`src/rtl/load_store_unit.sv`:
```
// MEM-stage load/store unit for a big-endian, byte-addressed data memory.
// Handles byte/half read-modify-write, load extension and access errors.
module load_store_unit #(
    parameter int ADDR_LIMIT = 256
) (
    input  logic        clk,
    input  logic        rst_n,
    input  logic        reqValid,
    output logic        reqReady,
    input  logic        reqStore,
    input  logic [1:0]  reqSize,
    input  logic        reqUnsigned,
    input  logic [31:0] reqAddress,
    input  logic [31:0] reqData,
    output logic        respValid,
    input  logic        respReady,
    output logic [31:0] respData,
    output logic        respError,
    output logic [31:0] memAddress,
    output logic [31:0] memWriteData,
    output logic        memRead,
    output logic        memWrite,
    input  logic [31:0] memReadData
);

    localparam logic [31:0] LIMIT = ADDR_LIMIT;

    typedef enum logic [2:0] {
        IDLE, LOAD, RMW_READ, WRITE, RESP
    } state_t;

    state_t state, stateNext;

    logic [1:0]  opSize;
    logic        opUnsigned;
    logic [1:0]  offset;
    logic [15:0] storeData;
    logic        accept;
    logic        reqError;
    logic [31:0] wordBase;
    logic [7:0]  laneByte;
    logic [15:0] laneHalf;
    logic [31:0] loadValue;
    logic [31:0] mergedWord;

    assign accept   = reqValid && (state == IDLE);
    assign wordBase = {reqAddress[31:2], 2'b00};

    always_comb begin
        reqError = 1'b0;
        if (reqSize == 2'b11)
            reqError = 1'b1;
        else if (reqSize == 2'b01 && reqAddress[0])
            reqError = 1'b1;
        else if (reqSize == 2'b10 && reqAddress[1:0] != 2'b00)
            reqError = 1'b1;
        else if (wordBase >= LIMIT)
            reqError = 1'b1;
    end

    always_ff @(posedge clk or negedge rst_n) begin
        if (!rst_n)
            state <= IDLE;
        else
            state <= stateNext;
    end

    always_comb begin
        stateNext = state;
        unique case (state)
            IDLE: begin
                if (reqValid) begin
                    if (reqError)
                        stateNext = RESP;
                    else if (!reqStore)
                        stateNext = LOAD;
                    else if (reqSize == 2'b10)
                        stateNext = WRITE;
                    else
                        stateNext = RMW_READ;
                end
            end
            LOAD:     stateNext = RESP;
            RMW_READ: stateNext = WRITE;
            WRITE:    stateNext = RESP;
            RESP:     if (respReady) stateNext = IDLE;
            default:  stateNext = IDLE;
        endcase
    end

    // Strobes decode from state so reset kills them asynchronously
    assign reqReady  = (state == IDLE);
    assign respValid = (state == RESP);
    assign memRead   = (state == LOAD) || (state == RMW_READ);
    assign memWrite  = (state == WRITE);

    always_comb begin
        laneByte = memReadData[7:0];
        unique case (offset)
            2'd0: laneByte = memReadData[31:24];
            2'd1: laneByte = memReadData[23:16];
            2'd2: laneByte = memReadData[15:8];
            2'd3: laneByte = memReadData[7:0];
            default: laneByte = memReadData[7:0];
        endcase
        laneHalf = offset[1] ? memReadData[15:0] : memReadData[31:16];
    end

    always_comb begin
        loadValue = memReadData;
        unique case (opSize)
            2'b00: loadValue = {{24{~opUnsigned & laneByte[7]}}, laneByte};
            2'b01: loadValue = {{16{~opUnsigned & laneHalf[15]}}, laneHalf};
            default: loadValue = memReadData;
        endcase
    end

    always_comb begin
        mergedWord = memReadData;
        if (opSize == 2'b00) begin
            unique case (offset)
                2'd0: mergedWord[31:24] = storeData[7:0];
                2'd1: mergedWord[23:16] = storeData[7:0];
                2'd2: mergedWord[15:8]  = storeData[7:0];
                2'd3: mergedWord[7:0]   = storeData[7:0];
                default: mergedWord = memReadData;
            endcase
        end else if (offset[1]) begin
            mergedWord[15:0] = storeData;
        end else begin
            mergedWord[31:16] = storeData;
        end
    end

    always_ff @(posedge clk or negedge rst_n) begin
        if (!rst_n) begin
            opSize       <= 2'b00;
            opUnsigned   <= 1'b0;
            offset       <= 2'b00;
            storeData    <= 16'h0;
            memAddress   <= 32'h0;
            memWriteData <= 32'h0;
            respData     <= 32'h0;
            respError    <= 1'b0;
        end else if (accept) begin
            opSize       <= reqSize;
            opUnsigned   <= reqUnsigned;
            offset       <= reqAddress[1:0];
            storeData    <= reqData[15:0];
            memAddress   <= wordBase;
            memWriteData <= reqData;
            respData     <= 32'h0;
            respError    <= reqError;
        end else if (state == LOAD) begin
            respData <= loadValue;
        end else if (state == RMW_READ) begin
            memWriteData <= mergedWord;
        end
    end

endmodule

```
`config.mk`:
```
export PLATFORM = ihp-sg13g2
export DESIGN_NAME = load_store_unit
export DESIGN_NICKNAME = d
export VERILOG_FILES = /design/src/rtl/load_store_unit.sv
export SDC_FILE = /design/constraint.sdc
export NUM_CORES = 1
export LEC_CHECK = 0
export BUFFER_PORTS_ARGS = -buffer_cell sg13g2_buf_2
export CORE_UTILIZATION = 40
export DETAILED_ROUTE_END_ITERATION = 7
export PLACE_DENSITY = 0.72
export SLEW_MARGIN = 0
export SYNTH_ARGS = -nofsm -noshare
export SYNTH_HDL_FRONTEND = slang
export SYNTH_SLANG_ARGS = --single-unit
```
`constraint.sdc`:
```
create_clock -name clk -period 2.3 [get_ports clk]
set_input_delay 0.23 -clock clk [delete_from_list [all_inputs] [get_ports clk]]
set_output_delay 0.23 -clock clk [all_outputs]
set_load 0.1 [all_outputs]
```
==> impl_metrics.toml, run 1 <==
[layout]
finalInstanceArea_um2 = 14100
layout.nets = 962
num_antenna_cells = 0
layout-drive-gt1-share = 0.311
finish.utilization = 0.551
areaGrowthSynthToFinish_pct = 35.1

[cts]
tritoncts = "built"
clock_sinks = 119
clk_pin_slew_worst_paths_ns = 0.03
root_buffer = "buf_8"
clock_path_buffers = 3
cts_buffers = 49
cts_htree_levels = 5
clk_latency_ns = 0.38

[drt]
drt_pre_antenna_iters = 5
via_per_inst = 6.29
final_antenna_net_count = 0
drt_iter0_markers = 323
wire_per_inst_um = 33.0
vias = 5440
drc = 0
finalWirelength_mm = 28.6

[floorplanning]
std_cell_rows = 42
die_w_um = 197
nWellTaps = 0
coreArea_um2 = 25600
start_util = 0.408
fp.dieH_um = 197
ios = 205
dieArea_um2 = 38700

[sta]
fin_worst_skew_ns = 0.0279
drv_fanout = 1
min_period_over_period = 0.619
finalSetupTns_ns = 0
hold_viol_final = 0
slew_headroom = 0.885
max_freq_mhz = 702
drv_slew = 0
rsz0062_at_grt = "false"
tightest_slew_ns = 0.288
setup_viol = 0
min_period_ns = 1.42

[yosys]
synth-seq-cells = 119
synth-xor-area-share = 0.00139
synth_flop_cell = "dfrbpq_1"
synthCells = 564
synthTopCellsByArea = "dfrbpq_1 (56%), mux2_1 (8.7%), a22oi_1 (6.9%)"
muxShareOfSynthArea = 0.0868
synth_compound_area_frac = 0.177
synth_warnings = 1
yosysSeqAreaShare = 0.558
yosys.cell_count.top_type = "dfrbpq_1"
synth_top_cell_by_area = "dfrbpq_1"
synth.avg_cell_area_um2 = 18.5
synth_cell_type_count = 29
synth_comb_area_leader = "compound AO/OA/AOI/OAI gates"
synth_top_area_frac = 0.558
ys_top_cells_by_count = "dfrbpq_1 (119), o21ai_1 (76), a22oi_1 (66), mux2_1 (50), nand2_1 (42)"
synthSimpleGateAreaFrac = 0.118
syn-cell-area_um2 = 10400

[setup_path]
cp-start-kind = "flop"
path_class = "flop to flop"
crit_required_ns = 2.56
end_kind = "flop"
path_max_fanout = 8
critPathArrivalTime_ns = 1.68

[run_status]
outcome = "finished with violations"
violations = "max-fanout violations"

[global_routing]
antenna_found_initial = 0
grt_use_total = 0.0953
grt_pass1_wl_mm = 41.0
grt_pass1_vias = 5603
grt_max_degree = 17
grt-ovfl-total = 0

[power_and_ir_drop]
ir_drop_mv = 28.6
cellLeakagePower_nw = 834
powerDensity_nw_per_um2 = 790
power_w = 0.0112

[placed_design]
io_buffers = 202
dp_hpwl_mm = 22.5
gp_congestion = 0.581
post_dp_cell_area_um2 = 12300

[min_path]
hold_path.class = "input port to flop"

[run]
max_cap_violations = 0
==> cells by family after synthesis <==
logic type,after synthesis
simple gates,143
buf+inv,62
mux,50
xor+xnor,1
compound gates,188
other cells,1
flops,119
==> metrics by stage <==
stage | instances | hold slack (ns) | setup WS (ns)
after floorplan | 565 | 0.299 | 0.566
after global placement | 790 | 0.273 | 0.925
after detailed placement | 790 | 0.286 | 0.912
after CTS | 848 | 0.0223 | 0.864
after global routing | 865 | 0.000138 | 0.676
final | 865 | 0.0481 | 0.876
==> sequential cells by signal, summed over array words and instances, names as in the netlist <==
name / flops
memAddress: 30
memWriteData: 32
offset: 2
opSize: 2
opUnsigned: 1
respData: 32
respError: 1
state: 3
storeData: 16
==> power breakdown <==
part / switching, W / internal [W]
logic: 0.00311 / 0.00104
clock network: 0.000831 / 0.00207
registers: 0.000312 / 0.00379
total: 0.00425 / 0.00690
==> per-layer routing <==
layer,vias to the layer above,global-route usage,routed length (um)
Metal5,-,0,0
Metal4,0,0.00195,1040
Metal3,152,0.167,13900
Metal2,2567,0.217,13600
Metal1,2721,-,-
==> area by class of cell <==
cell class                 count  area, um^2
fill                        1373       11500
multi-input combinational    382        4010
clock inverter                 9        49.0
clock buffer                  49        1500
inverter                      15        87.1
tie                            2        14.5
timing repair buffer         289        2630
sequential                   119        5830
==> cell usage in the layout (no fill, tap or decap), types with 2 or more instances in the layout <==
cell / Yosys / layout
nor2_2: 5 / 5
a22oi_1: 66 / 66
nor2b_1: 10 / 10
buf_2: 18 / 206
nor3_2: 2 / 2
nor3_1: 10 / 10
mux2_1: 50 / 50
nor4_1: 6 / 6
o21ai_1: 76 / 76
dlygate4sd3_1: 0 / 17
buf_8: 6 / 33
dfrbpq_1: 119 / 119
a21oi_2: 4 / 4
buf_1: 17 / 66
inv_1: 14 / 23
buf_16: 0 / 16
tielo: 1 / 2
or2_1: 2 / 2
nand3_1: 25 / 25
and2_1: 18 / 18
nand2_1: 42 / 42
nor2_1: 15 / 15
nand2b_1: 5 / 5
a21oi_1: 41 / 41
==> worst paths after layout <==
path	depth (start not counted)	endpoint	startpoint	slack, ns
worst max-delay path	5	storeData[3]$_DFFE_PN0P_	state[0]$_DFFE_PN0P_	0.88
worst min-delay path	3	opUnsigned$_DFFE_PN0P_	reqUnsigned	0.05
worst max register to register	5	storeData[3]$_DFFE_PN0P_	state[0]$_DFFE_PN0P_	0.88
worst min register to register	2	respError$_DFFE_PN0P_	respError$_DFFE_PN0P_	0.28
max in group asynchronous	4	memAddress[4]$_DFFE_PN0P_	rst_n	1.46
min in group asynchronous	1	storeData[4]$_DFFE_PN0P_	rst_n	0.12
==> critical path: stages (launching register included) <==
cell and delay, ns:
dfrbpq_1 0.22, nor3_2 0.19, and2_1 0.21, buf_1 0.23, buf_1 0.26, mux2_1 0.21
==> repair_timing <==
item | CTS | global route
setup buffers | 0 | 0
hold endpoints to repair | 0 | 17
resized for setup | 0 | 0
hold buffers | 0 | 17
Power figures use the tool's default switching activity.
==> run 2, diff against run 1 <==
--- a/config.mk
+++ b/config.mk
@@ -8,7 +8,7 @@
 export BUFFER_PORTS_ARGS = -buffer_cell sg13g2_buf_2
 export CORE_UTILIZATION = 40
 export DETAILED_ROUTE_END_ITERATION = 7
-export PLACE_DENSITY = 0.72
+export PLACE_DENSITY = 0.74
 export SLEW_MARGIN = 0
 export SYNTH_ARGS = -nofsm -noshare
 export SYNTH_HDL_FRONTEND = slang
==> constraint.sdc (replaced) <==
create_clock -name clk -period 1.14 [get_ports clk]
set_input_delay 0.114 -clock clk [delete_from_list [all_inputs] [get_ports clk]]
set_output_delay 0.114 -clock clk [all_outputs]
set_load 0.1 [all_outputs]
==> run 2 against run 1 <==
The run ends with max-fanout violations, negative setup slack unresolved. Combinational power rose by 120%. Power rose by 110%. Critical path depth stayed put. Worst setup slack worse by 0.89 ns. Largest power group unchanged.
==> impl_metrics.toml, run 2 (synthesis results as in run 1) <==
[drt]
drt_pre_antenna_iters = 4
drt_iter0_markers = 491
via_per_inst = 6.31
dr_wl_metal3_mm = 15.0
finalWirelength_mm = 33.9
wire_per_inst_um = 34.5
dr.max_layer_used = "Metal4"
wl_metal4_mm = 1.65
drc = 0
vias = 6187
wl_metal2_mm = 17.2
final_antenna_net_count = 0

[layout]
fillers = 1173
most-common-layout-cells = "buf_2 (221), dfrbpq_1 (113), dlygate4sd3_1 (88), o21ai_1 (76), a22oi_1 (66)"
layout-drive-gt1-share = 0.335
areaGrowthSynthToFinish_pct = 54.2
layout.nets = 1078
finalInstanceArea_um2 = 16100
top_regs = "memWriteData x32, respData x32, memAddress x30"
final_common_cell = "buf_2"
num_antenna_cells = 0

[global_routing]
grt_pass1_wl_mm = 48.1
grt_pass1_vias = 6079
grt_max_degree = 17
grt_use_total = 0.112
antenna_found_initial = 0
grt-ovfl-total = 0

[cts]
cts_buffers = 49
clk_pin_slew_worst_paths_ns = 0.02
clock_sinks = 119
root_buffer = "buf_8"
clk_latency_ns = 0.38
clock_path_buffers = 3
cts_htree_levels = 5
tritoncts = "built"

[run]
max_cap_violations = 0

[floorplanning]
fp.dieH_um = 197
dieArea_um2 = 38700
start_util = 0.408
ios = 205
coreArea_um2 = 25600
nWellTaps = 0
die_w_um = 197
std_cell_rows = 42

[sta]
fin_worst_skew_ns = 0.0102
tightest_slew_ns = 0.276
setup_viol = 3
max_freq_mhz = 866
finalSetupTns_ns = -0.0294
drv_fanout = 1
min_period_ns = 1.15
fin_ws_ns = -0.0143
rsz0062_at_grt = "true"
hold_viol_final = 0
slew_headroom = 0.890
worst_hold_slack_ns = 0.0239
drv_slew = 0
min_period_over_period = 1.01

[setup_path]
critPathArrivalTime_ns = 1.04
cpMostUsedCell = "buf_8"
crit_slowest_cell = "dfrbpq_2"
path_cells = "buf_8 -> buf_16 -> xnor2_1 -> nor2_2 -> buf_8"
path_class = "flop to output pin"
cp_num_buf_inv = 3
path_max_fanout = 4
end_kind = "output pin"
crit_family = "buffers and inverters"
cp_slowest_stage_delay_ns = 0.19
cp-start-kind = "flop"
crit_required_ns = 1.03

[power_and_ir_drop]
cellLeakagePower_nw = 769
ir_drop_mv = 27.2
powerDensity_nw_per_um2 = 1460

[run_status]
outcome = "finished with violations"
violations = "max-fanout violations, negative setup slack"

[placed_design]
gp_congestion = 0.574
io_buffers = 202
dp_hpwl_mm = 23.4
post_dp_cell_area_um2 = 12800

[min_path]
hold_path.class = "input port to flop"
[run 2: final timing paths]
path | startpoint | to | slack (ns) | cells after the start
setup / recovery | state[1]$_DFFE_PN0P_ | memRead | -0.01 | 5
hold / removal | reqAddress[15] | memAddress[15]$_DFFE_PN0P_ | 0.02 | 3
setup reg to reg | state[0]$_DFFE_PN0P_ | memWriteData[17]$_DFFE_PN0P_ | 0 | 5
hold reg to reg | respData[4]$_DFFE_PN0P_ | respData[4]$_DFFE_PN0P_ | 0.29 | 2
max in group asynchronous | rst_n | respData[12]$_DFFE_PN0P_ | 0.59 | 4
min in group asynchronous | rst_n | respData[17]$_DFFE_PN0P_ | 0.03 | 1
[run 2: metrics by stage]
stage	total power [W]	cells	util	setup WS, ns
after floorplan	0.0147	565	-	-0.384
after global placement	0.0168	826	0.500	-0.0956
after detailed placement	0.0169	827	0.500	-0.0921
after CTS	0.0231	972	0.621	-0.0215
after global routing	0.0242	981	0.629	-0.0778
final	0.0235	981	0.629	-0.0143
[run 2: area by class of cell]
class	count	area (um^2)	share of cell area
flip-flops and latches	119	5840	0.362
multi-input cells	382	4050	0.251
inverters	15	87.1	0.00540
tie cells	2	14.5	0.000901
clock buffers	49	1500	0.0933
repair buffers	405	4570	0.284
clock inverters	9	49.0	0.00304
[run 2: what timing repair did]
action / 4_1_cts / 5_1_grt
endpoints found under the setup margin: 6 / 80
endpoints found under the hold margin: 100 / 1
pin swaps: 1 / 9
setup buffers: 0 / 9
gates resized for setup: 16 / 30
hold buffers: 87 / 1
[run 2: where the power goes]
group	internal [W]	switching [W]
sequential	0.00767	0.000689
combinational	0.00262	0.00659
clock	0.00418	0.00174
[run 2: metal layers]
layer,vias to the layer above,GRT usage
Metal3,302,0.177
Metal5,-,0
Metal1,2969,-
Metal2,2916,0.279
Metal4,0,0.00493
[run 2: worst register-to-register path: cells and delay by family, from the launching register on]
family          cells  stage delay, ns
buf+inv             2            0.28
flops               1            0.19
compound gates      1            0.16
simple gates        2            0.36
==> run 3, diff against run 2 <==
--- a/config.mk
+++ b/config.mk
@@ -5,10 +5,11 @@
 export SDC_FILE = /design/constraint.sdc
 export NUM_CORES = 1
 export LEC_CHECK = 0
+export ABC_AREA = 1
 export BUFFER_PORTS_ARGS = -buffer_cell sg13g2_buf_2
 export CORE_UTILIZATION = 40
 export DETAILED_ROUTE_END_ITERATION = 7
-export PLACE_DENSITY = 0.74
+export PLACE_DENSITY = 0.72
 export SLEW_MARGIN = 0
 export SYNTH_ARGS = -nofsm -noshare
 export SYNTH_HDL_FRONTEND = slang
==> run 3 against run 2 <==
The run ends with max-fanout violations unresolved. First-iteration DRC count is 21% lower. Die area is 15% higher. Sequential share of layout area fell by 3.6 points. Critical path type is now flop to flop. Critical endpoint is now memWriteData[20]$_DFFE_PN0P_. Largest power group unchanged.
==> impl_metrics.toml, run 3 <==
[yosys]
synth_cell_type_count = 28
synth-seq-cells = 119
synth.avg_cell_area_um2 = 14.6
synth_top_cell_by_area = "dfrbpq_1"
synthTopCellsByArea = "dfrbpq_1 (47%), nand2_1 (11%), o21ai_1 (8.0%)"
synth_flop_cell = "dfrbpq_1"
synthCells = 851
yosysSeqAreaShare = 0.470
ys_top_cells_by_count = "nand2_1 (194), dfrbpq_1 (119), o21ai_1 (110), a21oi_1 (86), inv_1 (68)"
synth_warnings = 1
synth_top_area_frac = 0.470
yosys.cell_count.top_type = "nand2_1"
syn-cell-area_um2 = 12400

[drt]
vias = 7248
via_per_inst = 5.76
drt_iter0_markers = 389
drt_pre_antenna_iters = 4
final_antenna_net_count = 0
wl_metal2_mm = 16.7
finalWirelength_mm = 33.9
wire_per_inst_um = 26.9
dr.max_layer_used = "Metal4"
drc = 0
dr_wl_metal3_mm = 16.0
wl_metal4_mm = 1.29

[power_and_ir_drop]
powerDensity_nw_per_um2 = 1430
cellLeakagePower_nw = 951
p_clk_frac = 0.227
power_frac_comb = 0.452
power.switching_w = 0.0100
ir_drop_mv = 28.6
power_frac_seq = 0.321
swShare = 0.392
p_int_w = 0.0155

[min_path]
hold_path.class = "input port to asynchronous set/reset pin"

[cts]
tritoncts = "built"
cts_htree_levels = 5
clk_pin_slew_worst_paths_ns = 0.02
cts_buffers = 49
root_buffer = "buf_8"
clk_latency_ns = 0.37
clock_path_buffers = 3
clock_sinks = 119

[global_routing]
grt_max_degree = 17
grt_use_total = 0.0990
grt-ovfl-total = 0
antenna_found_initial = 0
grt_pass1_wl_mm = 49.9
grt_pass1_vias = 7230

[floorplanning]
coreArea_um2 = 30500
ios = 205
dieArea_um2 = 44500
die_w_um = 211
fp.dieH_um = 211
std_cell_rows = 46
nWellTaps = 0
start_util = 0.406

[sta]
min_period_ns = 1.12
drv_slew = 0
max_freq_mhz = 895
fin_ws_ns = 0.0224
slew_headroom = 0.881
worst_hold_slack_ns = 0.0275
hold_viol_final = 0
drv_fanout = 1
setup_viol = 0
min_period_over_period = 0.980
tightest_slew_ns = 0.298
fin_worst_skew_ns = 0.00612
rsz0062_at_grt = "true"

[setup_path]
path_class = "flop to flop"
path_max_fanout = 7
crit_required_ns = 1.38
cp_slowest_stage_delay_ns = 0.20
critPathArrivalTime_ns = 1.36
end_kind = "flop"
cp-start-kind = "flop"
path_cells = "inv_1 -> nand2_1 -> buf_4 -> buf_1 -> o21ai_1 -> nand2b_1 -> o21ai_1"
cpMostUsedCell = "o21ai_1"
crit_slowest_cell = "dfrbpq_1"

[layout]
layout-drive-gt1-share = 0.308
top_regs = "memWriteData x32, respData x32, memAddress x30"
most-common-layout-cells = "buf_2 (244), nand2_1 (186), dfrbpq_1 (116), o21ai_1 (110), a21oi_1 (86)"
final_common_cell = "buf_2"
fillers = 1614
num_antenna_cells = 0
layout.nets = 1356
areaGrowthSynthToFinish_pct = 44.1
finalInstanceArea_um2 = 17900

[run_status]
outcome = "finished with violations"
violations = "max-fanout violations"

[placed_design]
post_dp_cell_area_um2 = 14900
io_buffers = 202
gp_congestion = 0.600
dp_hpwl_mm = 25.8
place_ws_ns = -0.0306

[run]
max_cap_violations = 0
-- run 3: area by class of cell --
cell class | instances | area (um^2) | share of cell area
Timing Repair Buffer | 406 | 4480 | 0.251
Sequential cell | 119 | 5840 | 0.327
Tie cell | 2 | 14.5 | 0.000813
Inverter | 70 | 408 | 0.0229
Clock buffer | 49 | 1500 | 0.0842
Multi-Input combinational cell | 604 | 5580 | 0.312
Clock inverter | 9 | 49.0 | 0.00274
-- run 3: path summary, 6_finish.rpt --
path,cells past startpoint,endpoint,start,slack (ns)
max,7,memWriteData[20]$_DFFE_PN0P_,opSize[0]$_DFFE_PN0P_,0.02
min reg2reg,2,respData[6]$_DFFE_PN0P_,respData[6]$_DFFE_PN0P_,0.29
max in group asynchronous,3,memWriteData[31]$_DFFE_PN0P_,rst_n,0.73
max reg2reg,7,memWriteData[20]$_DFFE_PN0P_,opSize[0]$_DFFE_PN0P_,0.02
min in group clk,4,memWriteData[24]$_DFFE_PN0P_,reqData[24],0.03
min,1,memWriteData[8]$_DFFE_PN0P_,rst_n,0.03
-- run 3: what timing repair did --
item                                    4_1_cts  5_1_grt
endpoints found under the setup margin       23       76
hold buffers                                 55        0
cloned                                        0        0
resized for setup                            15       69
setup buffers                                 1       17
pin swaps                                     1       13
endpoints found under the hold margin        72        0
-- run 3: kinds of logic after synthesis --
| logic type | count (synthesis) | synth area share |
|---|---|---|
| AO/OA/AOI/OAI | 225 | 0.169 |
| buffers and inverters | 127 | 0.0836 |
| flip-flops | 119 | 0.470 |
| multiplexers | 36 | 0.0527 |
| other | 1 | 0.000585 |
| AND/OR/NAND/NOR | 343 | 0.224 |
-- run 3: power groups by stage --
stage	Combinational, W	Clock [W]	Sequential, W
2_1_floorplan	0.00440	0	0.0117
3_3_place_gp	0.0107	0	0.00819
3_5_place_dp	0.0108	0	0.00821
4_1_cts	0.0110	0.00584	0.00818
5_1_grt	0.0122	0.00607	0.00832
6_report	0.0116	0.00580	0.00820
-- run 3: worst max-delay path: cells and delay by family (launching register included) --
family	cells	cell delay, ns
AND/OR/NAND/NOR	2	0.24
buffers and inverters	3	0.28
AO/OA/AOI/OAI	2	0.25
flip-flops	1	0.20
-- run 3: layer usage --
metal / track usage / up-vias
Metal4: 0.000695 / 0
Metal3: 0.167 / 207
Metal1: - / 3725
Metal2: 0.235 / 3316
Metal5: 0 / -
-- run 3: through the flow --
stage	setup TNS (ns)	power, W	instances	utilization
2_1_floorplan	0	0.0161	852	-
3_3_place_gp	0	0.0189	1129	0.487
3_5_place_dp	-0.188	0.0190	1129	0.487
4_1_cts	0	0.0250	1242	0.570
5_1_grt	-0.349	0.0266	1259	0.585
6_report	0	0.0256	1259	0.585
